This design was run with a modified .lib file in place of the original IHP SG13G2 PDK's. Gate delays, capacitances and power were changed (see the excerpt below), so these are not the results of the original IHP SG13G2. The PDK's .lef, .gds and wire RC files are unchanged.

### src/rtl/counter_updown_mod.sv
// Parametrised up/down counter with programmable modulus, optional saturation,
// synchronous clear, clamped parallel load and a sticky overflow flag.
module counter_updown_mod #(
  parameter int WIDTH    = 8,
  parameter int MOD_VAL  = 256,
  parameter bit SATURATE = 1'b0
) (
  input  logic             Clk,
  input  logic             Rst_n,
  input  logic             Clr,
  input  logic             Load,
  input  logic [WIDTH-1:0] In,
  input  logic             E,
  input  logic             D,
  output logic [WIDTH-1:0] Q,
  output logic             Cout,
  output logic             Zero,
  output logic             Ovf
);

  localparam logic [WIDTH-1:0] MAX = WIDTH'(MOD_VAL - 1);
  localparam bit CLAMP_NEEDED = (longint'(MOD_VAL) < (longint'(1) << WIDTH));

  logic [WIDTH-1:0] r_q;
  logic             r_ovf;
  logic [WIDTH-1:0] w_qNext;
  logic             w_ovfNext;
  logic [WIDTH-1:0] w_loadVal;
  logic             w_atMax;
  logic             w_atZero;

  assign w_atMax  = (r_q == MAX);
  assign w_atZero = (r_q == '0);

  // A full-range modulus cannot see an out-of-range load, so no comparator is built.
  generate
    if (CLAMP_NEEDED) begin : g_clamp
      assign w_loadVal = (In > MAX) ? MAX : In;
    end else begin : g_noClamp
      assign w_loadVal = In;
    end
  endgenerate

  always_comb begin
    w_qNext   = r_q;
    w_ovfNext = r_ovf;
    if (Clr) begin
      w_qNext   = '0;
      w_ovfNext = 1'b0;
    end else if (Load) begin
      w_qNext = w_loadVal;
    end else if (E) begin
      if (D) begin
        if (w_atMax) begin
          w_qNext   = SATURATE ? MAX : '0;
          w_ovfNext = 1'b1;
        end else begin
          w_qNext = r_q + WIDTH'(1);
        end
      end else begin
        if (w_atZero) begin
          w_qNext   = SATURATE ? '0 : MAX;
          w_ovfNext = 1'b1;
        end else begin
          w_qNext = r_q - WIDTH'(1);
        end
      end
    end
  end

  always_ff @(posedge Clk or negedge Rst_n) begin
    if (!Rst_n) begin
      r_q   <= '0;
      r_ovf <= 1'b0;
    end else begin
      r_q   <= w_qNext;
      r_ovf <= w_ovfNext;
    end
  end

  // Carry-out stays combinational so cascaded stages ripple within one cycle.
  assign Cout = E & ~Load & ~Clr & ((D & w_atMax) | (~D & w_atZero));
  assign Zero = w_atZero;
  assign Q    = r_q;
  assign Ovf  = r_ovf;

endmodule

### config.mk
export PLATFORM = ihp-sg13g2
export DESIGN_NAME = counter_updown_mod
export DESIGN_NICKNAME = d
export VERILOG_FILES = /design/src/rtl/counter_updown_mod.sv
export SDC_FILE = /design/constraint.sdc
export NUM_CORES = 1
export LEC_CHECK = 0
export BUFFER_PORTS_ARGS = -buffer_cell sg13g2_buf_2
export CORE_MARGIN = 20
export CORE_UTILIZATION = 30
export CTS_BUF_LIST = sg13g2_buf_4 sg13g2_buf_8
export CTS_CLUSTER_SIZE = 8
export DETAILED_ROUTE_END_ITERATION = 8
export LIB_FILES = /design/modified/sg13g2_stdcell_typ_1p20V_25C.lib
export MAX_ROUTING_LAYER = Metal4
export PLACE_DENSITY = 0.57
export RECOVER_POWER = 100
export SKIP_CTS_REPAIR_TIMING = 1
export SLEW_MARGIN = 20
export SYNTH_ARGS = -nofsm -noshare
export SYNTH_HDL_FRONTEND = slang
export SYNTH_SLANG_ARGS = --single-unit
### constraint.sdc
create_clock -name Clk -period 1.2 [get_ports Clk]
set_input_delay 0.18 -clock Clk [delete_from_list [all_inputs] [get_ports Clk]]
set_output_delay 0.18 -clock Clk [all_outputs]
set_load 0.01 [all_outputs]
### ihp-sg13g2_excerpts/config.mk
# Excerpt of ihp-sg13g2/config.mk
# The design's config.mk overrides what is set with ?=.
export DONT_USE_CELLS += \
sg13g2_lgcp_1 \
sg13g2_sighold \
sg13g2_slgcp_1 \
sg13g2_dfrbp_2
export MIN_ROUTING_LAYER    ?= Metal2
export MAX_ROUTING_LAYER    ?= Metal5
### ihp-sg13g2_excerpts/tech.lef
# Excerpt of ihp-sg13g2/lef/sg13g2_tech.lef
LAYER Metal2
  TYPE ROUTING ;
  DIRECTION VERTICAL ;
  PITCH 0.48 ;
  WIDTH 0.20 ;
END Metal2
LAYER Metal3
  TYPE ROUTING ;
  DIRECTION HORIZONTAL ;
  PITCH 0.42 ;
  WIDTH 0.20 ;
END Metal3
LAYER Metal4
  TYPE ROUTING ;
  DIRECTION VERTICAL ;
  PITCH 0.48 ;
  WIDTH 0.20 ;
END Metal4
LAYER Metal5
  TYPE ROUTING ;
  DIRECTION HORIZONTAL ;
  PITCH 0.42 ;
  WIDTH 0.20 ;
END Metal5
# Excerpt of ihp-sg13g2/lef/sg13g2_stdcell.lef
SITE CoreSite
  CLASS CORE ;
  SIZE 0.48 BY 3.78 ;
END CoreSite
### ihp-sg13g2_excerpts/setRC.tcl
# Excerpt of ihp-sg13g2/setRC.tcl
# kohm/um and pF/um, for estimates until the routed wires are extracted.
set_layer_rc -layer Metal2 -resistance 2.53519E-03 -capacitance 1.69121E-04
set_layer_rc -layer Metal3 -resistance 1.54329E-03 -capacitance 1.82832E-04
set_layer_rc -layer Metal4 -resistance 6.31424E-04 -capacitance 1.66454E-04
set_layer_rc -layer Metal5 -resistance 6.84051E-04 -capacitance 8.57431E-05
set_wire_rc -signal -resistance 2.07259E-03 -capacitance 1.73072E-04
set_wire_rc -clock -resistance 2.48603E-03 -capacitance 1.44812E-04
### ihp-sg13g2_excerpts/modified/cells.lib
/* modified .lib: these are not the original PDK's values */
/* Excerpt of the modified library that the flow read. It holds, for a selection of cell families,
   the type with the most total area after synthesis of run 1. Some cells of the worst setup path
   after synthesis of run 1 are included. Some of that path's arcs have their delay table, with only
   the index points near the path's slews and loads. Where several tables fit an arc's edges, the
   slowest sets its delay; tables that set no delay on this path are left out. Further tables are
   examples, with their first few index points only. Everything else is left out. */
/* /design/modified/sg13g2_stdcell_typ_1p20V_25C.lib (modified) */
library (sg13g2_stdcell_typ_1p20V_25C) {
  delay_model : table_lookup;
  capacitive_load_unit (1,pf);
  leakage_power_unit : "1pW";
  time_unit : "1ns";
  voltage_unit : "1V";
  nom_voltage : 1.2;
  power_lut_template (POWER_7x7ds1) {
    variable_1 : input_transition_time;
    variable_2 : total_output_net_capacitance;
  }
  lu_table_template (TIMING_DELAY_7x7ds1) {
    variable_1 : input_net_transition;
    variable_2 : total_output_net_capacitance;
  }
  power_lut_template (passive_POWER_7x1ds1) {
    variable_1 : input_transition_time;
  }
  cell (sg13g2_a22oi_1) {
    area : 10.8486;
    cell_leakage_power : 58.3233;
    pin (Y) {
      direction : "output";
      function : "!((A1*A2)+(B1*B2))";
      timing () {
        related_pin : "B1";
        timing_sense : negative_unate;
        timing_type : combinational;
        when : "(A1 * !A2)";
        cell_fall (TIMING_DELAY_7x7ds1) {
          index_1 ("0.174, 0.3294");
          index_2 ("0.001, 0.0234");
          values ( \
            "0.0791346, 0.197329", \
            "0.0999139, 0.248043" \
          );
        }
      }
      internal_power () {
        related_pin : "B2";
        rise_power (POWER_7x7ds1) {
          index_1 ("0.0186, 0.0966, 0.174");
          index_2 ("0.001, 0.0234");
          values ( \
            "0.00259161, 0.00283633", \
            "0.0023264, 0.00260987", \
            "0.00237889, 0.00259043" \
          );
        }
      }
    }
    pin (A1) {
      direction : "input";
      capacitance : 0.00434505;
    }
    pin (A2) {
      direction : "input";
      capacitance : 0.00433397;
    }
    pin (B1) {
      direction : "input";
      capacitance : 0.00425302;
    }
    pin (B2) {
      direction : "input";
      capacitance : 0.00422155;
    }
  }
  cell (sg13g2_and4_1) {
    area : 14.5152;
    cell_leakage_power : 74.4354;
    pin (X) {
      direction : "output";
      function : "(A*B*C*D)";
      timing () {
        related_pin : "C";
        timing_sense : positive_unate;
        timing_type : combinational;
        cell_fall (TIMING_DELAY_7x7ds1) {
          index_1 ("0.0186, 0.0966");
          index_2 ("0.001, 0.0234");
          values ( \
            "0.0496312, 0.0894873", \
            "0.0759703, 0.11635" \
          );
        }
      }
    }
    pin (A) {
      direction : "input";
      capacitance : 0.00232237;
    }
    pin (B) {
      direction : "input";
      capacitance : 0.00244587;
    }
    pin (C) {
      direction : "input";
      capacitance : 0.00244137;
    }
    pin (D) {
      direction : "input";
      capacitance : 0.00244917;
    }
  }
  cell (sg13g2_buf_2) {
    area : 9.072;
    cell_leakage_power : 63.5407;
    pin (X) {
      direction : "output";
      function : "A";
      timing () {
        related_pin : "A";
        timing_sense : positive_unate;
        timing_type : combinational;
        cell_rise (TIMING_DELAY_7x7ds1) {
          index_1 ("0.0186, 0.0966");
          index_2 ("0.001, 0.0468");
          values ( \
            "0.0392478, 0.0883414", \
            "0.0654559, 0.115306" \
          );
        }
      }
    }
    pin (A) {
      direction : "input";
      capacitance : 0.00290738;
    }
  }
  cell (sg13g2_dfrbpq_1) {
    area : 48.9888;
    cell_leakage_power : 224.627;
    pin (Q) {
      direction : "output";
      function : "IQ";
      timing () {
        related_pin : "CLK";
        timing_sense : non_unate;
        timing_type : rising_edge;
        cell_fall (TIMING_DELAY_7x7ds1) {
          index_1 ("0.0186, 0.0966");
          index_2 ("0.0234, 0.039, 0.0648");
          values ( \
            "0.244668, 0.285165, 0.352005", \
            "0.288818, 0.329476, 0.39628" \
          );
        }
      }
    }
    pin (CLK) {
      direction : "input";
      capacitance : 0.00329592;
      internal_power () {
        rise_power (passive_POWER_7x1ds1) {
          index_1 ("0.0186, 0.0966, 0.174");
          values ( \
            "0.0127038, 0.0122596, 0.0122899" \
          );
        }
      }
    }
    pin (D) {
      direction : "input";
      capacitance : 0.00168935;
    }
    pin (RESET_B) {
      direction : "input";
      capacitance : 0.00605313;
    }
    ff (IQ,IQN) {
      clear : "RESET_B'";
      clocked_on : "CLK";
      next_state : "D";
    }
  }
  cell (sg13g2_inv_1) {
    area : 5.4432;
    cell_leakage_power : 43.4722;
    pin (Y) {
      direction : "output";
      function : "!(A)";
      timing () {
        related_pin : "A";
        timing_sense : negative_unate;
        timing_type : combinational;
        cell_rise (TIMING_DELAY_7x7ds1) {
          index_1 ("0.0186, 0.0966");
          index_2 ("0.001, 0.0234");
          values ( \
            "0.0199478, 0.08235", \
            "0.0386384, 0.123558" \
          );
        }
      }
    }
    pin (A) {
      direction : "input";
      capacitance : 0.00407178;
    }
  }
  cell (sg13g2_mux2_1) {
    area : 18.144;
    cell_leakage_power : 96.0722;
    pin (X) {
      direction : "output";
      function : "(!S*A0)+(S*A1)";
      timing () {
        related_pin : "A0";
        timing_sense : positive_unate;
        timing_type : combinational;
        cell_rise (TIMING_DELAY_7x7ds1) {
          index_1 ("0.0186, 0.0966");
          index_2 ("0.001, 0.0234");
          values ( \
            "0.0575442, 0.108982", \
            "0.0834113, 0.135091" \
          );
        }
      }
    }
    pin (A0) {
      direction : "input";
      capacitance : 0.00311422;
    }
    pin (A1) {
      direction : "input";
      capacitance : 0.00323076;
    }
    pin (S) {
      direction : "input";
      capacitance : 0.00565635;
    }
  }
  cell (sg13g2_nand2_1) {
    area : 7.2576;
    cell_leakage_power : 49.5598;
    pin (Y) {
      direction : "output";
      function : "!(A*B)";
      timing () {
        related_pin : "A";
        timing_sense : negative_unate;
        timing_type : combinational;
        cell_rise (TIMING_DELAY_7x7ds1) {
          index_1 ("0.0186, 0.0966, 0.174");
          index_2 ("0.001, 0.0234");
          values ( \
            "0.0272616, 0.104232", \
            "0.0524467, 0.155416", \
            "0.0650152, 0.19597" \
          );
        }
      }
    }
    pin (A) {
      direction : "input";
      capacitance : 0.00297251;
    }
    pin (B) {
      direction : "input";
      capacitance : 0.00306746;
    }
  }
  cell (sg13g2_nor2_1) {
    area : 7.2576;
    cell_leakage_power : 33.1694;
    pin (Y) {
      direction : "output";
      function : "!(A+B)";
    }
    pin (A) {
      direction : "input";
      capacitance : 0.00282783;
    }
    pin (B) {
      direction : "input";
      capacitance : 0.00271473;
    }
  }
  cell (sg13g2_nor4_2) {
    area : 21.7728;
    pin (Y) {
      direction : "output";
      function : "!(A+B+C+D)";
      timing () {
        related_pin : "A";
        timing_sense : negative_unate;
        timing_type : combinational;
        cell_rise (TIMING_DELAY_7x7ds1) {
          index_1 ("0.0966, 0.174, 0.3294");
          index_2 ("0.001, 0.0468");
          values ( \
            "0.106595, 0.321454", \
            "0.119585, 0.33669", \
            "0.137231, 0.36346" \
          );
        }
      }
    }
    pin (A) {
      direction : "input";
      capacitance : 0.00535576;
    }
    pin (B) {
      direction : "input";
      capacitance : 0.00531696;
    }
    pin (C) {
      direction : "input";
      capacitance : 0.00527502;
    }
    pin (D) {
      direction : "input";
      capacitance : 0.00514659;
    }
  }
  cell (sg13g2_o21ai_1) {
    area : 9.072;
    cell_leakage_power : 44.324;
    pin (Y) {
      direction : "output";
      function : "!((A1+A2)*B1)";
      timing () {
        related_pin : "A1";
        timing_sense : negative_unate;
        timing_type : combinational;
        cell_rise (TIMING_DELAY_7x7ds1) {
          index_1 ("0.0186, 0.0966, 0.174");
          index_2 ("0.001, 0.0234, 0.039");
          values ( \
            "0.0728572, 0.243753, 0.360773", \
            "0.10393, 0.279075, 0.396402", \
            "0.124134, 0.309304, 0.427061" \
          );
        }
      }
      internal_power () {
        related_pin : "B1";
        rise_power (POWER_7x7ds1) {
          index_1 ("0.0186, 0.0966");
          index_2 ("0.001, 0.0234");
          values ( \
            "0.00243386, 0.00317192", \
            "0.00221345, 0.00283272" \
          );
        }
      }
    }
    pin (A1) {
      direction : "input";
      capacitance : 0.00475389;
    }
    pin (A2) {
      direction : "input";
      capacitance : 0.00471025;
    }
    pin (B1) {
      direction : "input";
      capacitance : 0.00452558;
    }
  }
  cell (sg13g2_or4_2) {
    area : 16.3296;
    cell_leakage_power : 71.4357;
    pin (X) {
      direction : "output";
      function : "(A+B+C+D)";
      timing () {
        related_pin : "D";
        timing_sense : positive_unate;
        timing_type : combinational;
        cell_fall (TIMING_DELAY_7x7ds1) {
          index_1 ("0.0186, 0.0966, 0.174");
          index_2 ("0.001, 0.0468");
          values ( \
            "0.141983, 0.222074", \
            "0.161658, 0.241555", \
            "0.182006, 0.262151" \
          );
        }
      }
    }
    pin (A) {
      direction : "input";
      capacitance : 0.00356941;
    }
    pin (B) {
      direction : "input";
      capacitance : 0.00346823;
    }
    pin (C) {
      direction : "input";
      capacitance : 0.00342426;
    }
    pin (D) {
      direction : "input";
      capacitance : 0.0033055;
    }
  }
  cell (sg13g2_xor2_1) {
    area : 14.5152;
    cell_leakage_power : 129.372;
    pin (X) {
      direction : "output";
      function : "(A^B)";
      timing () {
        related_pin : "A";
        timing_sense : non_unate;
        timing_type : combinational;
        cell_rise (TIMING_DELAY_7x7ds1) {
          index_1 ("0.0186, 0.0966");
          index_2 ("0.001, 0.0234");
          values ( \
            "0.0458064, 0.14872", \
            "0.0681249, 0.174538" \
          );
        }
      }
    }
    pin (A) {
      direction : "input";
      capacitance : 0.00649216;
    }
    pin (B) {
      direction : "input";
      capacitance : 0.00580324;
    }
  }
}
# results with the modified .lib
== Use of the excerpt's cells after synthesis of run 1 ==
{| class="wikitable"
|+ Instances and area
! cell type !! count !! area of all instances (um^2)
|-
| dfrbpq_1 || 9 || 440.9
|-
| a22oi_1 || 6 || 65.1
|-
| o21ai_1 || 5 || 45.4
|-
| nor2_1 || 6 || 43.5
|-
| xor2_1 || 3 || 43.5
|-
| mux2_1 || 2 || 36.3
|-
| nand2_1 || 5 || 36.3
|-
| and4_1 || 2 || 29.0
|-
| inv_1 || 5 || 27.2
|-
| nor4_2 || 1 || 21.8
|-
| buf_2 || 2 || 18.1
|-
| or4_2 || 1 || 16.3
|-
| other types (17) || 33 || 353.8
|-
| all cells || 80 || 1177.3
|}

== Worst setup path after synthesis of run 1, arc by arc ==
OpenSTA, ideal clock, no wires.

* Kind: reg-to-reg
* Clock arrival at the launching flip-flop: 0.0000 ns

{| class="wikitable"
|+ Arcs
! cell type !! pins !! transitions !! input slew (ns) !! output load (pF) !! cell delay (ns)
|-
| dfrbpq_1 || CLK to Q || rise to fall || 0.0000 || 0.0399 || 0.2769
|-
| nor4_2 || A to Y || fall to rise || 0.1495 || 0.0226 || 0.2176
|-
| a22oi_1 || B1 to Y || rise to fall || 0.1963 || 0.0076 || 0.1182
|-
| or4_2 || D to X || fall to fall || 0.0888 || 0.0024 || 0.1621
|-
| and4_1 || C to X || fall to fall || 0.0387 || 0.0017 || 0.0577
|}

* Arrival time: 0.8326 ns
* Required time: 1.0647 ns
* Path slack: 0.2321 ns

# results with the modified .lib
==> results of run 1 <==
## cell type report
type	instances	area, sq um
Timing Repair Buffer	31	247
Inverter	5	27.2
Clock buffer	3	43.5
Multi-Input combinational cell	63	684
Clock inverter	1	5.44
Sequential cell	9	441
Fill cell	243	2090
## where the power goes
group	switching [mW]	total [mW]	internal (mW)
sequential	0.0172	0.515	0.498
clock	0.0798	0.181	0.101
combinational	0.0770	0.145	0.0678
## sequential cells by signal, indices dropped and copies added (netlist names)
register / flops
Ovf: 1
Q: 8
## worst register-to-register path, stage delays in order (launching register included)
cell	delay, ns
dfrbpq_1	0.27
nor4_2	0.24
a22oi_1	0.14
o21ai_1	0.12
and4_1	0.11
## synth_stat cells
| cell | n | area share |
|---|---|---|
| dfrbpq_1 | 9 | 0.37 |
| a22oi_1 | 6 | 0.055 |
| nor2_1 | 6 | 0.037 |
| a21oi_1 | 5 | 0.039 |
| inv_1 | 5 | 0.023 |
| nand2_1 | 5 | 0.031 |
| o21ai_1 | 5 | 0.039 |
| nor4_1 | 4 | 0.037 |
| and2_1 | 3 | 0.023 |
| nand3_1 | 3 | 0.023 |
| xor2_1 | 3 | 0.037 |
| and3_1 | 2 | 0.022 |
| and4_1 | 2 | 0.025 |
| buf_2 | 2 | 0.015 |
| mux2_1 | 2 | 0.031 |
| nand2b_1 | 2 | 0.015 |
| nor2b_1 | 2 | 0.015 |
| nor3_1 | 2 | 0.015 |
| xnor2_1 | 2 | 0.025 |
| a21o_1 | 1 | 0.011 |
| and4_2 | 1 | 0.014 |
| buf_1 | 1 | 0.0062 |
| nand3b_1 | 1 | 0.011 |
| nand4_1 | 1 | 0.0092 |
| nor4_2 | 1 | 0.018 |
| or3_1 | 1 | 0.011 |
| or3_2 | 1 | 0.012 |
| or4_1 | 1 | 0.012 |
| or4_2 | 1 | 0.014 |
## path summary, 6_finish.rpt
kind	startpoint	to	slack, ns	cells past startpoint
max in group asynchronous	Rst_n	Ovf	0.71	2
setup reg to reg	Q[1]	Q[5]	0.19	4
min in group asynchronous	Rst_n	Q[1]	0.32	1
hold / removal	Clr	Q[0]	0.21	2
hold reg to reg	Ovf	Ovf	0.36	1
setup / recovery	Q[5]	Cout	0.14	4
## cells by family after synthesis
| family | count (synthesis) | synth area share |
|---|---|---|
| AO/OA/AOI/OAI | 17 | 0.143 |
| XOR/XNOR | 5 | 0.0616 |
| buffers and inverters | 8 | 0.0447 |
| flip-flops | 9 | 0.374 |
| multiplexers | 2 | 0.0308 |
| AND/OR/NAND/NOR | 39 | 0.345 |
## layer usage
| layer | up-vias | part of all wire | track usage |
|---|---|---|---|
| Metal5 | - | 0 | - |
| Metal2 | 295 | 0.50 | 0.0754 |
| Metal3 | 0 | 0.50 | 0.0712 |
| Metal1 | 364 | - | - |
| Metal4 | 0 | 0 | 0 |
==> implementation parameters, run 1 <==
Parameter                              Value

Timing
  Total Neg Setup Slack ... 0 ns
  Setup repair after global routing missed its margin ... no
  Clock period minus worst slack ... approximately 1.1 ns
  Tcrit/Tclk final ... 0.887
  Relative slew slack ... 0.909
  Worst clock skew ... 0.00119 ns
  Fin. Hold Viols ... 0
  Measured slew at the worst slew-check pin ... 0.229 ns
  Hold slack final ... ~0.21 ns
  Post-route setup slack ... 0.135 ns
  Max-slew violation count ... 0
  Total of endpoints with negative setup slack in the final report ... 0
  Maximum frequency from static timing analysis ... 0.939 GHz
  Pins over their fanout limit ... 0

Die
  Tap Count ... 0
  Total I/O pin count ... 25
  Area of the core region ... 0.00354 sq mm
  Initial Util ... 0.333
  Overall die height ... around 100 um
  Die W ... 103 um
  Total number of placement rows ... 15
  Overall die area ... approximately 0.011 sq mm

Worst setup path
  Required time reported for the critical path endpoint ... a little over 1 ns
  Top delay family on crit path ... simple AND/OR/NAND/NOR gates
  CP max FO ... 7
  Sort of element at the start of the critical path ... flop
  Slowest Stage Delay on Critical Path ... roughly 0.26 ns
  Critical path arrival ... around 0.9 ns
  Worst Setup End Kind ... output port
  Category of the most critical setup path ... flop to output port
  Crit path cell chain ... nor4_1, a22oi_1, nor2_1, buf_1
  Crit path buf inv count ... 1
  Slowest library cell on the worst path ... dfrbpq_1

Layout
  Layout area overhead ... 23.0%
  Area of all placed cells without fillers ... 0.00145 sq mm
  Layout Nets ... 127
  Layout Cells excl Fill ... about 110
  Final core utilization ... 0.409
  Number of antenna repair diodes ... 0
  Ratio of cells with drive above 1 in the final layout ... 0.170
  Leading cell type in the layout, fill and taps excluded ... buf_1
  Most used cells in the layout excluding fill and tap cells ... buf_1 (19), buf_2 (12), dfrbpq_1 (9)

CTS
  Max clock buf depth ... 2
  Reg clk slew, reported paths ... 0.03 ns
  CTS Buf Count ... 3
  TritonCTS clock tree ... built
  Worst-Skew Late Latency ... between 0.1 and 0.15 ns
  H-tree level count ... 1
  Root buffer cell ... buf_4
  # clock sinks ... 9

GRT
  Antenna violations before repair ... 0
  Via count of the first global-routing pass ... 727
  Pin count of the biggest net entering global routing ... 9
  Total congestion overflow after global routing ... 0
  Global router's overall resource usage ... 0.0512
  Wire length of the first global-routing pass ... 4170 um

Pwr
  Total power density per cell area ... 581 mW/mm^2
  Worst-case vdd ir drop ... 3.82 mV
  Final total power ... approximately 840 uW
  Cell leakage power ... around 65 nW

Synth
  Fraction of the yosys area taken by sequential cells ... 0.374
  Mean instance size in the synthesized netlist ... 14.7 sq um
  Syn Std Cell Area ... ~0.0012 sq mm
  Yosys reg bits ... 9
  Yosys Warn Count ... 1
  Library cells used by synthesis ... 29
  Number of nets produced by synthesis ... 94
  Post-synthesis instance total ... 80

Detailed routing
  Via total after detailed routing ... 659
  Detail-routed via count per cell ... 5.88
  Iteration count of the initial detailed-routing pass ... 4
  Post-Route WL ... 2680 um
  WL per Instance ... roughly 24 um
  Routed wire length on Metal3 ... ~1300 um
  DRC violation total after the first TritonRoute iteration ... 30
  Metal4 wire len ... 0 um
  Remaining number of nets flagged by the antenna check after routing ... 0
  # DRC ... 0
  Metal2 routed wirelength after detailed routing ... 1340 um

Placement
  Final estimated routing congestion in global placement ... 0.608
  Instance count after placement with tap cells included ... 108
  Port-buffer cells ... 24
  Detailed Place HPWL ... between 2000 and 2500 um
  Setup Slack @ Placement ... 0.192 ns
  Placement-stage cell area ... 0.00142 sq mm

Worst hold path
  Worst min-delay path class ... input pin to flop

Run status
  Status ... finished, final reports clean

Job
  Number of violations of the max-capacitance limit ... 0
Note: power is estimated with default switching activity, not from simulation.
==> run 2, diff against run 1 <==
--- a/config.mk
+++ b/config.mk
@@ -6,14 +6,14 @@
 export NUM_CORES = 1
 export LEC_CHECK = 0
 export BUFFER_PORTS_ARGS = -buffer_cell sg13g2_buf_2
-export CORE_MARGIN = 20
-export CORE_UTILIZATION = 30
+export CORE_AREA = 20 20 83 86
 export CTS_BUF_LIST = sg13g2_buf_4 sg13g2_buf_8
 export CTS_CLUSTER_SIZE = 8
 export DETAILED_ROUTE_END_ITERATION = 8
+export DIE_AREA = 0 0 103 106
 export LIB_FILES = /design/modified/sg13g2_stdcell_typ_1p20V_25C.lib
 export MAX_ROUTING_LAYER = Metal4
-export PLACE_DENSITY = 0.57
+export PLACE_DENSITY = 0.58
 export RECOVER_POWER = 100
 export SKIP_CTS_REPAIR_TIMING = 1
 export SLEW_MARGIN = 20
# results with the modified .lib
==> implementation parameters, run 2 (synthesis results as in run 1) <==
Parameter                              Value

Worst setup path
  Crit path cell chain ... nor4_1, a22oi_1, nor2_1, buf_1
  Sort of element at the start of the critical path ... flop
  Worst Setup End Kind ... output port
  Category of the most critical setup path ... flop to output port
  Slowest Stage Delay on Critical Path ... 0.28 ns (+0.02 ns)
  Required time reported for the critical path endpoint ... 1.02 ns (about the same)
  CP max FO ... 8 (+1)
  Slowest library cell on the worst path ... dfrbpq_1
  Critical path arrival ... 0.91 ns (+0.03 ns)

Placement
  Placement-stage cell area ... 0.00141 sq mm (-0.51%)
  Setup Slack @ Placement ... 0.201 ns (+0.00826 ns)
  Instance count after placement with tap cells included ... 107 (-0.93%)
  Detailed Place HPWL ... 2250 um (+4.0%)
  Port-buffer cells ... 24 (unchanged)
  Final estimated routing congestion in global placement ... 0.620 (+2.0%)

Job
  Number of violations of the max-capacitance limit ... 0 (unchanged)

Detailed routing
  # DRC ... 0 (unchanged)
  Detail-routed via count per cell ... 6.03 (+2.4%)
  WL per Instance ... 24.3 um (+1.6%)
  Iteration count of the initial detailed-routing pass ... 4 (unchanged)
  Post-Route WL ... 2700 um (+0.67%)
  Remaining number of nets flagged by the antenna check after routing ... 0 (unchanged)
  Via total after detailed routing ... 669 (+1.5%)
  DRC violation total after the first TritonRoute iteration ... 27 (-10%)

Layout
  Layout Nets ... 126 (-0.79%)
  Combined flip-flop and latch cell area ... 441 sq um (unchanged)
  Number of antenna repair diodes ... 0 (unchanged)
  Most used cells in the layout excluding fill and tap cells ... buf_1 (18), buf_2 (12), dfrbpq_1 (9)
  Layout area overhead ... 22.3%
  Layout Cells excl Fill ... 111 (-0.89%)
  Area of all placed cells without fillers ... 0.00144 sq mm (-0.50%)
  Filler Cells Inserted ... 258 (+6.2%)
  Total area of multi-input combinational cells ... 684 sq um (unchanged)
  Leading cell type in the layout, fill and taps excluded ... buf_1
  Max reg flops ... 8 (unchanged)
  Final core utilization ... 0.382 (-0.0275)
  Ratio of cells with drive above 1 in the final layout ... 0.171 (+0.00153)

Die
  Tap Count ... 0 (unchanged)
  Total I/O pin count ... 25 (unchanged)
  Initial Util ... 0.312 (-0.0208)
  Total number of placement rows ... 16 (+1)
  Area of the core region ... 0.00377 sq mm (+6.7%)
  Overall die area ... 0.0109 sq mm (+3.6%)
  Die W ... 103 um (+0.34%)
  Overall die height ... 106 um (+3.3%)

GRT
  Pin count of the biggest net entering global routing ... 9 (unchanged)
  Via count of the first global-routing pass ... 670 (-7.8%)
  Total congestion overflow after global routing ... 0 (unchanged)
  Wire length of the first global-routing pass ... 4170 um (unchanged)
  Antenna violations before repair ... 0 (unchanged)
  Global router's overall resource usage ... 0.0485 (-0.00270)

CTS
  Worst-Skew Late Latency ... 0.11 ns (about the same)
  TritonCTS clock tree ... built
  H-tree level count ... 1 (unchanged)
  CTS Buf Count ... 3 (unchanged)
  # clock sinks ... 9 (unchanged)
  Root buffer cell ... buf_4
  Max clock buf depth ... 2 (unchanged)
  Reg clk slew, reported paths ... 0.03 ns (about the same)

Worst hold path
  Worst min-delay path class ... input pin to flop

Timing
  Worst clock skew ... 0.000232 ns (-0.000962 ns)
  Setup repair after global routing missed its margin ... no
  Total Neg Setup Slack ... 0 ns (unchanged)
  Measured slew at the worst slew-check pin ... 0.236 ns (+0.00670 ns)
  Tcrit/Tclk final ... 0.908 (+0.0209)
  Clock period minus worst slack ... 1.09 ns (+0.0251 ns)
  Pins over their fanout limit ... 0 (unchanged)
  Maximum frequency from static timing analysis ... 0.917 GHz (-2.3%)
  Post-route setup slack ... 0.110 ns (-0.0251 ns)
  Max-slew violation count ... 0 (unchanged)
  Total of endpoints with negative setup slack in the final report ... 0 (unchanged)
  Fin. Hold Viols ... 0 (unchanged)
  Relative slew slack ... 0.906 (-0.00267)

Pwr
  Cell leakage power ... 73.0 nW (+12%)
  Total power density per cell area ... 582 mW/mm^2 (+0.16%)
  Worst-case vdd ir drop ... 3.57 mV (-6.6%)

Run status
  Status ... finished, final reports clean
[run 2: changes by cell type in the layout (fill, tap and decap cells not counted)]
cell | previous run | this run
buf_1 | 19 | 18
[run 2: critical path: cells and delay by family, from the launching register on]
kind | cells | cell delay, ns
DFF | 1 | 0.28
AOI/OAI and AO/OA | 1 | 0.13
buffers and inverters | 1 | 0.08
and+or+nand+nor | 2 | 0.32
[run 2: final cells by class]
type / count / share of cell area
multi-input cells: 63 / 0.475
flip-flops and latches: 9 / 0.306
clock inverters: 1 / 0.00378
inverters: 5 / 0.0189
clock buffers: 3 / 0.0302
repair buffers: 30 / 0.166
[run 2: power by group]
| part | total [mW] | switching [mW] | internal [mW] |
|---|---|---|---|
| combinational | 0.143 | 0.0761 | 0.0669 |
| sequential | 0.518 | 0.0199 | 0.498 |
| clock | 0.177 | 0.0761 | 0.101 |
[run 2: path summary, 6_finish.rpt]
check	from	end	slack (ns)	cells past startpoint
max	Q[4]	Cout	0.11	4
max reg2reg	Q[1]	Q[5]	0.18	4
min in group asynchronous	Rst_n	Q[2]	0.30	1
max in group asynchronous	Rst_n	Q[3]	0.72	2
min	Clr	Q[0]	0.22	2
min reg2reg	Ovf	Ovf	0.36	1
[run 2: per-layer routing]
metal / global-route usage / up-vias / routed length (um)
Metal5: - / - / 0
Metal4: 0 / 0 / 29
Metal3: 0.0560 / 9 / 1220
Metal2: 0.0864 / 296 / 1450
Metal1: - / 364 / -
[run 2: per-stage QoR]
| step | hold slack, ns | total power, mW |
|---|---|---|
| finish | 0.221 | 0.838 |
| global route | 0.218 | 0.869 |
| CTS | 0.215 | 0.850 |
| detailed placement | 0.339 | 0.670 |
| global placement | 0.335 | 0.668 |
| floorplan | 0.239 | 0.605 |
==> run 3, diff against run 2 <==
--- a/config.mk
+++ b/config.mk
@@ -13,8 +13,8 @@
 export DIE_AREA = 0 0 103 106
 export LIB_FILES = /design/modified/sg13g2_stdcell_typ_1p20V_25C.lib
 export MAX_ROUTING_LAYER = Metal4
-export PLACE_DENSITY = 0.58
-export RECOVER_POWER = 100
+export PLACE_DENSITY = 0.55
+export RECOVER_POWER = 50
 export SKIP_CTS_REPAIR_TIMING = 1
 export SLEW_MARGIN = 20
 export SYNTH_ARGS = -nofsm -noshare
# results with the modified .lib
==> implementation parameters, run 3 (synthesis results as in run 1) <==
Parameter                              Value

Run status
  Status ... finished, final reports clean

Detailed routing
  Iteration count of the initial detailed-routing pass ... 3 (-1)
  Post-Route WL ... 2740 um (+1.6%)
  DRC violation total after the first TritonRoute iteration ... 35 (+30%)
  Via total after detailed routing ... 665 (-0.60%)
  # DRC ... 0 (unchanged)
  WL per Instance ... 24.7 um (+1.6%)
  Detail-routed via count per cell ... 5.99 (-0.60%)
  Remaining number of nets flagged by the antenna check after routing ... 0 (unchanged)

CTS
  TritonCTS clock tree ... built
  Reg clk slew, reported paths ... 0.03 ns (about the same)
  # clock sinks ... 9 (unchanged)
  CTS Buf Count ... 3 (unchanged)
  Worst-Skew Late Latency ... 0.12 ns (about the same)
  Max clock buf depth ... 2 (unchanged)
  Root buffer cell ... buf_4
  H-tree level count ... 1 (unchanged)

Layout
  Layout area overhead ... 23.3%
  Layout Cells excl Fill ... 111 (unchanged)
  Most used cells in the layout excluding fill and tap cells ... buf_2 (18), buf_1 (12), dfrbpq_1 (9)
  Final core utilization ... 0.385 (+0.00288)
  Number of antenna repair diodes ... 0 (unchanged)
  Max reg flops ... 8 (unchanged)
  Area of all placed cells without fillers ... 0.00145 sq mm (+0.76%)
  Ratio of cells with drive above 1 in the final layout ... 0.225 (+0.0541)
  Layout Nets ... 126 (unchanged)
  Leading cell type in the layout, fill and taps excluded ... buf_2

GRT
  Total congestion overflow after global routing ... 0 (unchanged)
  Wire length of the first global-routing pass ... 4230 um (+1.6%)
  Pin count of the biggest net entering global routing ... 9 (unchanged)
  Antenna violations before repair ... 0 (unchanged)
  Global router's overall resource usage ... 0.0518 (+0.00338)
  Via count of the first global-routing pass ... 687 (+2.5%)

Timing
  Total of endpoints with negative setup slack in the final report ... 0 (unchanged)
  Max-slew violation count ... 0 (unchanged)
  Clock period minus worst slack ... 1.07 ns (-0.0155 ns)
  Maximum frequency from static timing analysis ... 0.931 GHz (+1.4%)
  Fin. Hold Viols ... 0 (unchanged)
  Hold slack final ... 0.212 ns (-0.00951 ns)
  Measured slew at the worst slew-check pin ... 0.245 ns (+0.00978 ns)
  Worst clock skew ... 0.00210 ns (+0.00187 ns)
  Tcrit/Tclk final ... 0.895 (-0.0129)
  Relative slew slack ... 0.902 (-0.00390)
  Total Neg Setup Slack ... 0 ns (unchanged)
  Pins over their fanout limit ... 0 (unchanged)
  Setup repair after global routing missed its margin ... no

Worst hold path
  Worst min-delay path class ... input pin to flop

Pwr
  Worst-case vdd ir drop ... 3.54 mV (-0.75%)
  Psw ... 182 uW (+5.5%)
  Total power density per cell area ... 586 mW/mm^2 (+0.76%)
  Sw Ratio ... 0.213 (+0.00812)
  Cell leakage power ... 73.1 nW (+0.24%)
  Seq pwr share ... 0.609 (-0.009)
  Combinational group share of total power ... 0.171 (about the same)
  Fraction of power consumed by the clock network ... 0.220 (+0.008)
  Internal Pwr Total ... 669 uW (+0.49%)

Die
  Tap Count ... 0 (unchanged)
  Initial Util ... 0.312 (unchanged)
  Total I/O pin count ... 25 (unchanged)
  Die W ... 103 um (unchanged)
  Overall die height ... 106 um (unchanged)
  Area of the core region ... 0.00377 sq mm (unchanged)
  Total number of placement rows ... 16 (unchanged)
  Overall die area ... 0.0109 sq mm (unchanged)

Worst setup path
  Top delay family on crit path ... simple AND/OR/NAND/NOR gates
  Crit path cell chain ... nor4_1, a22oi_1, nor2_1, buf_2
  Slowest library cell on the worst path ... dfrbpq_1
  Slowest Stage Delay on Critical Path ... 0.26 ns (-0.02 ns)
  Critical path arrival ... 0.89 ns (-0.02 ns)
  Sort of element at the start of the critical path ... flop
  Category of the most critical setup path ... flop to output port
  CP max FO ... 7 (-1)
  Crit path buf inv count ... 1 (unchanged)
  Required time reported for the critical path endpoint ... 1.02 ns (about the same)
  Worst Setup End Kind ... output port

Job
  Number of violations of the max-capacitance limit ... 0 (unchanged)

Placement
  Instance count after placement with tap cells included ... 107 (unchanged)
  Port-buffer cells ... 24 (unchanged)
  Final estimated routing congestion in global placement ... 0.597 (-3.6%)
  Placement-stage cell area ... 0.00141 sq mm (unchanged)
  Detailed Place HPWL ... 2180 um (-3.1%)
run 3: through the flow:
stage / power (mW) / worst slack (ns)
CTS: 0.858 / 0.114
finish: 0.851 / 0.125
global route: 0.885 / 0.0462
detailed placement: 0.671 / 0.174
floorplan: 0.605 / 0.232
global placement: 0.670 / 0.189
run 3: metal layers:
metal	global-route usage	wire length (um)	up-vias
Metal1	-	-	361
Metal2	0.0837	1360	300
Metal3	0.0662	1370	4
Metal4	0	6	0
Metal5	-	0	-
run 3: area by class of cell:
class	instances	area, sq um
fillers	256	2320
clock inverters	1	5.44
flip-flops and latches	9	441
inverters	5	27.2
multi-input cells	63	684
repair buffers	30	250
clock buffers	3	43.5
run 3: worst paths after layout:
path                        end  start  cells past startpoint  slack (ns)
min in group asynchronous  Q[5]  Rst_n                      1        0.32
min                        Q[0]    Clr                      2        0.21
min reg2reg                 Ovf    Ovf                      1        0.36
max reg2reg                Q[5]   Q[0]                      4        0.15
max                        Cout   Q[3]                      4        0.13
max in group asynchronous   Ovf  Rst_n                      2        0.72
run 3: power by group through the flow:
stage / Clock [mW] / Sequential [mW] / Combinational (mW)
detailed placement: 0 / 0.522 / 0.149
finish: 0.187 / 0.518 / 0.146
global route: 0.204 / 0.520 / 0.161
CTS: 0.190 / 0.518 / 0.150
global placement: 0 / 0.521 / 0.149
floorplan: 0 / 0.525 / 0.0802
